`config.mk`:
```
export PLATFORM = ihp-sg13g2
export DESIGN_NAME = onn_relax_ctrl
export DESIGN_NICKNAME = d
export VERILOG_FILES = /design/src/rtl/onn_relax_ctrl.sv
export SDC_FILE = /design/constraint.sdc
export NUM_CORES = 1
export LEC_CHECK = 0
export BUFFER_PORTS_ARGS = -buffer_cell sg13g2_buf_4
export CAP_MARGIN = 20
export CORE_ASPECT_RATIO = 0.9
export CORE_UTILIZATION = 40
export DETAILED_ROUTE_END_ITERATION = 10
export PLACE_DENSITY = 0.67
export SETUP_SLACK_MARGIN = 0.3
export SLEW_MARGIN = 20
export SYNTH_ARGS = -nofsm -noshare
export SYNTH_HDL_FRONTEND = slang
export SYNTH_SLANG_ARGS = --single-unit
```
`constraint.sdc`:
```
create_clock -name clk -period 1.8 [get_ports clk]
set_input_delay 0.09 -clock clk [delete_from_list [all_inputs] [get_ports clk]]
set_output_delay 0.09 -clock clk [all_outputs]
set_load 0.01 [all_outputs]
```
`src/rtl/onn_relax_ctrl.sv`:
```
// Relaxation-loop sequencer for an oscillatory neural network: loads a pattern,
// samples the synapse array after a settle time and detects convergence.
module onn_relax_ctrl #(
   parameter int N             = 15,
   parameter int SETTLE        = 1,
   parameter int STABLE_SWEEPS = 2,
   parameter int MAX_ITER      = 64,
   parameter int ITER_W        = 8
) (
   input  logic              clk,
   input  logic              rst_n,
   input  logic              start,
   input  logic              mode,
   input  logic [N-1:0]      pattern_in,
   input  logic [N-1:0]      nin,
   output logic [N-1:0]      nout,
   output logic              busy,
   output logic              done,
   output logic              converged,
   output logic [ITER_W-1:0] iter_count,
   output logic [N-1:0]      result
);

   localparam int SET_W = (SETTLE > 1) ? $clog2(SETTLE) : 1;
   localparam int IDX_W = (N > 1) ? $clog2(N) : 1;
   localparam int STB_W = $clog2(STABLE_SWEEPS + 1);

   typedef enum logic [1:0] {S_IDLE, S_LOAD, S_RUN} state_t;

   state_t             r_state;
   logic               r_mode;
   logic [N-1:0]       r_pattern;
   logic [SET_W-1:0]   r_settle;
   logic [IDX_W-1:0]   r_idx;
   logic [STB_W-1:0]   r_stable;
   logic               r_changed;

   logic               w_update;
   logic [N-1:0]       w_next_nout;
   logic               w_flip;
   logic               w_sweep_end;
   logic               w_changed;
   logic [STB_W-1:0]   w_stable_next;
   logic [ITER_W-1:0]  w_iter_next;
   logic               w_conv;
   logic               w_finish;

   // Post-update state and sweep bookkeeping for the current RUN cycle.
   always_comb begin
      // NOTE: every combinational output gets a default first so no path infers a latch.
      w_next_nout = nout;
      w_flip      = 1'b0;
      w_update    = (r_state == S_RUN) && (r_settle == SET_W'(SETTLE - 1));
      if (r_mode) begin
         w_next_nout[r_idx] = nin[r_idx];
         w_flip             = nin[r_idx] ^ nout[r_idx];
      end else begin
         w_next_nout = nin;
         w_flip      = (nin != nout);
      end
      w_sweep_end   = w_update && (!r_mode || (r_idx == IDX_W'(N - 1)));
      w_changed     = r_changed | w_flip;
      w_stable_next = w_changed ? '0 : r_stable + 1'b1;
      w_iter_next   = iter_count + 1'b1;
      w_conv        = (w_stable_next == STB_W'(STABLE_SWEEPS));
      w_finish      = w_sweep_end && (w_conv || (w_iter_next == ITER_W'(MAX_ITER)));
   end

   // NOTE: all state is updated with non-blocking assignments so every register sees pre-edge values.
   always_ff @(posedge clk) begin
      if (!rst_n) begin
         r_state    <= S_IDLE;
         r_mode     <= 1'b0;
         r_pattern  <= '0;
         r_settle   <= '0;
         r_idx      <= '0;
         r_stable   <= '0;
         r_changed  <= 1'b0;
         nout       <= '0;
         busy       <= 1'b0;
         done       <= 1'b0;
         converged  <= 1'b0;
         iter_count <= '0;
         result     <= '0;
      end else begin
         done <= 1'b0;
         case (r_state)
            S_IDLE: begin
               if (start) begin
                  r_state    <= S_LOAD;
                  r_mode     <= mode;
                  r_pattern  <= pattern_in;
                  busy       <= 1'b1;
                  converged  <= 1'b0;
                  iter_count <= '0;
                  r_stable   <= '0;
                  r_idx      <= '0;
                  r_changed  <= 1'b0;
               end
            end
            S_LOAD: begin
               nout     <= r_pattern;
               r_settle <= '0;
               r_state  <= S_RUN;
            end
            S_RUN: begin
               if (w_update) begin
                  r_settle <= '0;
                  nout     <= w_next_nout;
                  if (r_mode) r_idx <= w_sweep_end ? '0 : r_idx + 1'b1;
                  if (w_sweep_end) begin
                     iter_count <= w_iter_next;
                     r_stable   <= w_stable_next;
                     r_changed  <= 1'b0;
                     if (w_finish) begin
                        r_state   <= S_IDLE;
                        result    <= w_next_nout;
                        done      <= 1'b1;
                        busy      <= 1'b0;
                        converged <= w_conv;
                     end
                  end else begin
                     r_changed <= w_changed;
                  end
               end else begin
                  r_settle <= r_settle + 1'b1;
               end
            end
            default: r_state <= S_IDLE;
         endcase
      end
   end

endmodule

```
* Word level (Yosys, flattened, before mapping)
Index checks and enable logic that the tools add are counted.
** Word-level totals
- Input bits :: 34
- Flip-flop bits (word level) :: 67
- Logic and storage cells :: 98
- Output and inout port bits :: 41
** Cells by class
- $add $sub $neg :: 4
- Bitwise operators :: 3
- Multiplexer cells :: 46
- Equal/unequal tests :: 11
- $lt $le $gt $ge :: 2
- Reduce and logical (&&, ||, !) cells :: 19
** Operators by type and width (number)
- 15-bit 2-to-1 mux :: 2
- 15-bit case mux with 2 select lines :: 1
- 8-bit 2-to-1 mux :: 3
- 4-bit AND reduction :: 5
- 1-bit 2-to-1 mux :: 16
- 2-bit 2-to-1 mux :: 8
- 4-bit 2-to-1 mux :: 4
- 8-bit case mux with 2 select lines :: 1
- 15-bit bitwise mux :: 1
- 15-bit inequality test :: 1
- 2-bit inequality test (second input constant) :: 5
- 8-bit by 1-bit adder with 8-bit output (second input constant) :: 1
- 1-bit binary-select mux with 4-bit select :: 2
- 8-bit by 7-bit == test with 1-bit output (second input constant) :: 1
- 1-bit case mux with 2 select lines :: 4
- 4-bit case mux with 2 select lines :: 1
- 2-bit case mux with 3 select lines :: 1
- 4-bit by 5-bit < comparator with 1-bit output (second input constant) :: 1
- 5-bit AND reduction :: 1
- 4-bit by 1-bit adder with 4-bit output (second input constant) :: 1
- 1-bit demux with 4-bit select :: 1
- 2-bit == test (second input constant) :: 2
- 4-bit == test (second input constant) :: 1
- 4-bit by 1-bit >= comparator with 1-bit output (second input constant) :: 1
- other kinds (14) :: 20

* Logic depth before layout (Yosys ltp)
Gate-level depths: netlist (run 1).
- Depth after elaboration :: 13
- Gate-level depth with buffers :: 12
- Gate-level depth less buffers :: 7

* Least setup slack after synthesis (run 1)
OpenSTA, ideal clock, no wires.
- Kind :: register -> register
- From :: reg r_idx[1]
- To :: reg result[10]
- Period minus slack after synthesis :: 1.545 ns
- Cell stages (with the launch flop) :: 12
- Library setup time :: 0.130 ns
- Arrival time :: 1.415 ns
- Path buffers :: 4
- Required time :: 1.670 ns
- Slack :: 0.255 ns
- Path through :: dfrbpq_1 > buf_16 > mux2_1 > mux4_1 > buf_2 > mux2_1 > a21o_1 > and3_1 > buf_8 > buf_16 > o21ai_1 > a21oi_2
** Between the ends
- Word-level cells in the longest chain between the ends :: 10
- Elaborated cells between the ends (all ways) :: 22
- Classes of those cells :: order compare: 2; eq/ne: 2; mux: 10; bitwise: 2; reduce/logical: 6
** Ends and longest elaborated chain
- start, declared :: RTL line 34 : logic [IDX_W-1:0] r_idx;
- start signal, assigned :: RTL line 110 : if (r_mode) r_idx <= w_sweep_end ? '0 : r_idx + 1'b1;
- 1-bit binary-select mux with 4-bit select (on tied branches) :: RTL line 55, 56
- 1-bit 2-to-1 mux (on tied branches) :: RTL line 55, 56
- 1-bit XOR :: RTL line 56 : w_flip = nin[r_idx] ^ nout[r_idx];
- 1-bit 2-to-1 mux :: RTL line 54 : if (r_mode) begin
- 1-bit OR :: RTL line 62 : w_changed = r_changed | w_flip;
- 2-bit 2-to-1 mux :: RTL line 63 : w_stable_next = w_changed ? '0 : r_stable + 1'b1;
- 2-bit == test :: RTL line 65 : w_conv = (w_stable_next == STB_W'(STABLE_SWEEPS));
- 1-bit logical OR :: RTL line 66 : w_finish = w_sweep_end && (w_conv || (w_iter_next == ITER_W'(MAX_ITER)));
- 1-bit logical AND :: RTL line 66
- 4-bit AND reduction (no source line)
- end signal, assigned :: RTL line 117 : result <= w_next_nout;
- end, declared :: RTL line 21 : output logic [N-1:0] result
Several ways; a longest one is shown, not always the timed one. The select of a mux whose other input is x is not followed.
A chain may end at the register's enable or synchronous reset.

* Worst setup path after layout (run 1)
- From :: reg r_idx[1]
- To :: reg result[4]
The elaborated chain is that of the path after synthesis.

==> results of run 1 <==
==> flip-flops by register name, indices dropped and copies added, names as in the netlist <==
name        cells
busy            1
converged       1
done            1
iter_count      8
nout           15
r_changed       1
r_idx           4
r_mode          1
r_pattern      15
r_stable        2
r_state         2
result         15
==> final timing paths <==
check | startpoint | end | slack [ns] | depth (start not counted)
worst max register to register | r_idx[1] | result[4] | 0.19 | 10
worst max-delay path | r_idx[1] | result[4] | 0.19 | 10
worst min-delay path | rst_n | iter_count[4] | 0.08 | 3
worst min register to register | r_stable[1] | r_stable[1] | 0.30 | 2
==> per-layer routing <==
layer	wire length, um	vias up	track usage, %
Metal1	-	2143	-
Metal2	9600	1853	20.1
Metal3	8100	117	12.7
Metal4	893	0	0.654
Metal5	0	-	0
==> cell usage after synthesis (all sizes together), types with 9 or more instances <==
cell type / instances
a21oi: 59
o21ai: 26
nor2b: 16
mux2: 46
dfrbpq: 66
xor2: 20
buf: 39
and3: 9
nor2: 36
nand2b: 33
nand2: 46
nand3: 17
nor3: 12
==> power breakdown <==
group	internal (mW)	switching [mW]
registers	2.06	0.0347
clock network	1.35	0.560
logic	0.237	0.229
==> metrics by stage <==
step	hold WS [ns]	setup slack [ns]	power, mW	cell area [um2]	utilization, %
floorplan	0.196	0.300	2.35	8440	-
global placement	0.261	0.152	2.51	9460	49.8
detailed placement	0.262	0.0845	2.52	9460	49.8
CTS	0.0785	0.272	4.47	10900	57.3
global route	0.113	0.126	4.61	11100	58.7
finish	0.0844	0.194	4.47	11100	58.7
==> cells by family after synthesis <==
group / after synthesis / share of synthesized area (%)
XOR/XNOR: 22 / 4.03
multiplexers: 51 / 12.9
other: 1 / 0.0915
AO/OA/AOI/OAI: 98 / 12.3
buffers and inverters: 46 / 6.70
AND/OR/NAND/NOR: 202 / 23.2
flip-flops: 66 / 40.8
==> critical path: cells and delay by family, from the launching register on <==
family	cells	cell delay [ns]
DFF	1	0.23
muxes	2	0.40
AOI/OAI and AO/OA	1	0.07
buffers and inverters	3	0.30
and+or+nand+nor	4	0.48
==> final cells by class <==
class,count,area share [%]
Clock buffer,17,6.72
Clock inverter,14,0.684
Inverter,7,0.358
Multi-Input combinational cell,373,38.7
Sequential cell,66,29.1
Tie cell,66,4.30
Timing Repair Buffer,180,20.1
==> timing repair <==
action                     CTS  global route
gates resized for setup     46            31
hold buffers                18             0
setup buffers               17             9
hold endpoints to repair    17             0
setup endpoints to repair   34            37
pin swaps                   32             6
==> impl_metrics.json, run 1 <==
{
  "cts.clk_slew.worst_paths_ns": 0.03,
  "dp.cells": 648,
  "cpPeakStageDelay_ns": 0.24,
  "die_w_um": 183,
  "fillCellCount": 971,
  "leakagePower_nw": 587,
  "slowest_stage": "mux4_1",
  "antenna_cells": 0,
  "gr-usage-all-layers_pct": 8.14,
  "dominantRegCellSynth": "dfrbpq_1",
  "firstDrtPassIters": 4,
  "cts_tree": "built",
  "synth_top_area_share_pct": 40.8,
  "chipHeight_um": 169,
  "rows": 34,
  "tightest_slew_ns": 0.231,
  "drt-initial-drc-count": 348,
  "setup_viol": 0,
  "crit_arrival_ns": 1.77,
  "synth-warning-count": 1,
  "fp.coreArea_um2": 19000,
  "regArea_um2": 3240,
  "first_global_vias": 4211,
  "ant_nets": 0,
  "critPathMaxFanout": 7,
  "fmaxAchievable_ghz": 0.623,
  "tns_ns": 0,
  "yosysUniqueCellTypes": 37,
  "io_buffers": 74,
  "hold_viol": 0,
  "mostFrequentLayoutCells": "77 x buf_4, 66 x tiehi, 61 x dfrbpq_1, 57 x buf_1, 44 x nand2_1",
  "fin_worst_skew_ns": 0.00642,
  "status": "complete, but fails checks",
  "seq_area_frac_synth_pct": 40.8,
  "layout_commonest_cell": "buf_4",
  "start_util_pct": 41.7,
  "relSlewSlack_pct": 90.8,
  "period_share_pct": 89.2,
  "min_path_type": "in2reg",
  "tap-cell-count": 0,
  "clkLatencyLatePin_ns": 0.29,
  "drive_above_1_share_pct": 24.1,
  "min_period_ns": 1.61,
  "netlist_top_cells_area": "dfrbpq_1 41%, mux2_1 11%, a21oi_1 5.6%",
  "path_cells": "buf_1, mux2_1, mux4_1, nand2_1, and4_1, o21ai_1, buf_2, buf_8, nand3b_1, and3_1",
  "final_max_slew_viol_count": 0,
  "critPathLaunchType": "flip-flop",
  "gp_congestion": 0.509,
  "avgSynthCellArea_um2": 16.3,
  "postRouteWirelength_mm": 18.6,
  "grt.overflow.total": 0,
  "cts_root_buf": "buf_8",
  "worstSetupPathType": "reg2reg",
  "powerDensity_nw_per_um2": 401,
  "end_kind": "flip-flop",
  "drv_fanout": 1,
  "rsz0062_at_grt": "true",
  "synthesis.area_um2": 7930,
  "clock_sinks": 66,
  "syn2layout_area_growth_pct": 40.5,
  "crit_required_ns": 1.97,
  "numCtsBuffers": 17,
  "yosysTopAreaCell": "dfrbpq_1",
  "io_pins": 75,
  "max-clock-path-buffers": 2,
  "viasPerCell": 5.69,
  "drc": 0,
  "violations": "fanout limit",
  "syn-instance-count": 486,
  "vias": 4113,
  "wl_per_cell_um": 25.7,
  "dp_hpwl_mm": 14.3,
  "grt_max_degree": 17,
  "antenna_found_initial": 0,
  "cts_max_level": 4,
  "maxCapViolCount": 0,
  "multi_input_area_um2": 4320,
  "fp.dieArea_um2": 30900,
  "ir_drop_v": 0.00349,
  "grt_pass1_wl_mm": 28.5,
  "ys_ff_latch": 66,
  "layoutNonFillerInstCount": 723,
  "fin_nets": 745
}
Power figures use the tool's default switching activity.
==> run 2: changes to the inputs <==
==> constraint.sdc (replaced) <==
create_clock -name clk -period 1.8 [get_ports clk]
set_input_delay 0.45 -clock clk [delete_from_list [all_inputs] [get_ports clk]]
set_output_delay 0.45 -clock clk [all_outputs]
set_load 0.01 [all_outputs]
==> run 2 against run 1 <==
The run still ends with fanout limit unresolved. Non-clock buffer count shrank 6. Clock skew up 0.0078 ns. Clock power about the same. Global-route usage grew 0.16 points. Wire length grew 0.73%. Critical path depth unchanged. Critical endpoint is now nout[8]. Highest routed layer unchanged.
==> impl_metrics.json, run 2 (synthesis results as in run 1) <==
{
  "grt.overflow.total": 0,
  "path_cells": "buf_8, mux2_1, mux4_1, buf_2, buf_8, mux2_1, mux2_2, mux2_1, o21ai_1, nor2_1",
  "drt-initial-drc-count": 324,
  "clkLatencyLatePin_ns": 0.30,
  "setup_viol": 0,
  "die_w_um": 183,
  "max-clock-path-buffers": 2,
  "biggestRegsByFlops": "nout: 15 flops, r_pattern: 15 flops, result: 15 flops",
  "cts_root_buf": "buf_8",
  "chipHeight_um": 169,
  "cts_tree": "built",
  "min_path_type": "reg2reg",
  "syn2layout_area_growth_pct": 37.7,
  "hold_end": "r_stable[1]",
  "mostFrequentLayoutCells": "76 x buf_4, 71 x buf_1, 66 x tiehi, 56 x dfrbpq_1",
  "rsz0062_at_grt": "true",
  "end_kind": "flip-flop",
  "worstSetupPathType": "reg2reg",
  "min-delay-start": "r_stable[1]",
  "grt_max_degree": 17,
  "io_buffers": 74,
  "gr-usage-all-layers_pct": 8.30,
  "tightest_slew_ns": 0.256,
  "grt_pass1_wl_mm": 28.8,
  "r2r_cells": 10,
  "min_period_ns": 1.60,
  "rows": 34,
  "cts.clk_slew.worst_paths_ns": 0.03,
  "violations": "fanout limit",
  "cp_common_cell": "mux2_1",
  "io_pins": 75,
  "start_util_pct": 41.7,
  "hold_slack_ns": 0.302,
  "powerDensity_nw_per_um2": 409,
  "clock_sinks": 66,
  "viasPerCell": 5.82,
  "crit_cells": 10,
  "vias": 4172,
  "first_global_vias": 4237,
  "drc": 0,
  "relSlewSlack_pct": 89.8,
  "regToRegEndpoint": "nout[8]",
  "cts_max_level": 4,
  "critPathLaunchType": "flip-flop",
  "fmaxAchievable_ghz": 0.627,
  "critPathMaxFanout": 8,
  "ant_nets": 0,
  "whs_path_depth": 2,
  "ir_drop_v": 0.00634,
  "status": "complete, but fails checks",
  "fin_nets": 739,
  "power_mw": 4.47,
  "antenna_cells": 0,
  "fin_worst_skew_ns": 0.0143,
  "final_max_slew_viol_count": 0,
  "firstDrtPassIters": 6,
  "drive_above_1_share_pct": 24.4,
  "layoutNonFillerInstCount": 717,
  "reg2reg_from": "r_idx[1]",
  "critPathTopFamily": "multiplexers",
  "wl_per_cell_um": 26.1,
  "dp_hpwl_mm": 14.3,
  "numCtsBuffers": 17,
  "drv_fanout": 1,
  "layout_setup_ws_ns": 0.204,
  "postRouteWirelength_mm": 18.7,
  "critPathBufInv": 3,
  "preCtsSetupSlack_ns": -0.0173,
  "antenna_found_initial": 0,
  "crit_arrival_ns": 1.78,
  "maxCapViolCount": 0,
  "fp.dieArea_um2": 30900,
  "final_util_pct": 57.5,
  "tap-cell-count": 0,
  "dp.cells": 649,
  "gp_congestion": 0.501,
  "rrSetupSlack_ns": 0.20,
  "period_share_pct": 88.6,
  "hold_buffers": 0,
  "fp.coreArea_um2": 19000,
  "hold_viol": 0,
  "leakagePower_nw": 581,
  "layout_commonest_cell": "buf_4",
  "slowest_stage": "mux4_1",
  "cpPeakStageDelay_ns": 0.25,
  "crit_required_ns": 1.98
}
run 2: cell types whose count changed in the layout (fill, tap and decap cells not counted), moves of 3 or more:
cell / before / now
buf_1: 57 / 71
dfrbpq_2: 5 / 10
mux2_1: 39 / 42
a21oi_1: 40 / 44
dlygate4sd3_1: 18 / 0
a21oi_2: 19 / 15
dfrbpq_1: 61 / 56
mux2_2: 7 / 4
run 2: through the flow:
step	TNS (ns)	instance area (um2)
detailed placement	-0.129	9570
CTS	0	10600
floorplan	0	8520
global route	0	10900
global placement	-0.208	9570
finish	0	10900
run 2: tightest hold or removal path, delay by kind of cell (launching register included):
family,cells,cell delay (ns)
AO/OA/AOI/OAI,1,0.05
flip-flops,1,0.18
AND/OR/NAND/NOR,1,0.04
run 2: how the worst max path moves through the flow:
stage / startpoint / endpoint
6_report: r_idx[1] / nout[8]
5_1_grt: r_idx[1] / busy
4_1_cts: r_idx[1] / result[3]
3_5_place_dp: nin[13] / result[8]
3_3_place_gp: nin[13] / result[13]
2_1_floorplan: nin[12] / result[10]
run 2: cell type report:
type,instances,area [um2]
Sequential cell,66,3250
Fill cell,1037,8080
Multi-Input combinational cell,373,4330
Inverter,7,39.9
Timing Repair Buffer,174,1990
Clock buffer,17,749
Clock inverter,14,76.2
Tie cell,66,479
run 2: report_power, final:
group	internal (mW)	switching [mW]	total, mW
logic	0.218	0.218	0.436
registers	2.06	0.0455	2.11
clock network	1.35	0.576	1.93
total	3.63	0.840	4.47
run 2: repair_timing:
action,CTS,global route
setup endpoints to repair,32,54
resized for setup,23,36
setup buffers,20,17
pin swaps,9,25
gates cloned,0,0
run 2: per-layer routing:
layer | track usage, % | routed length (um) | part of all wire [%] | vias to the layer above
Metal1 | - | - | - | 2136
Metal2 | 21.7 | 9960 | 53 | 1868
Metal3 | 12.4 | 7820 | 42 | 168
Metal4 | 0.116 | 943 | 5.0 | 0
Metal5 | 0 | 0 | 0 | -
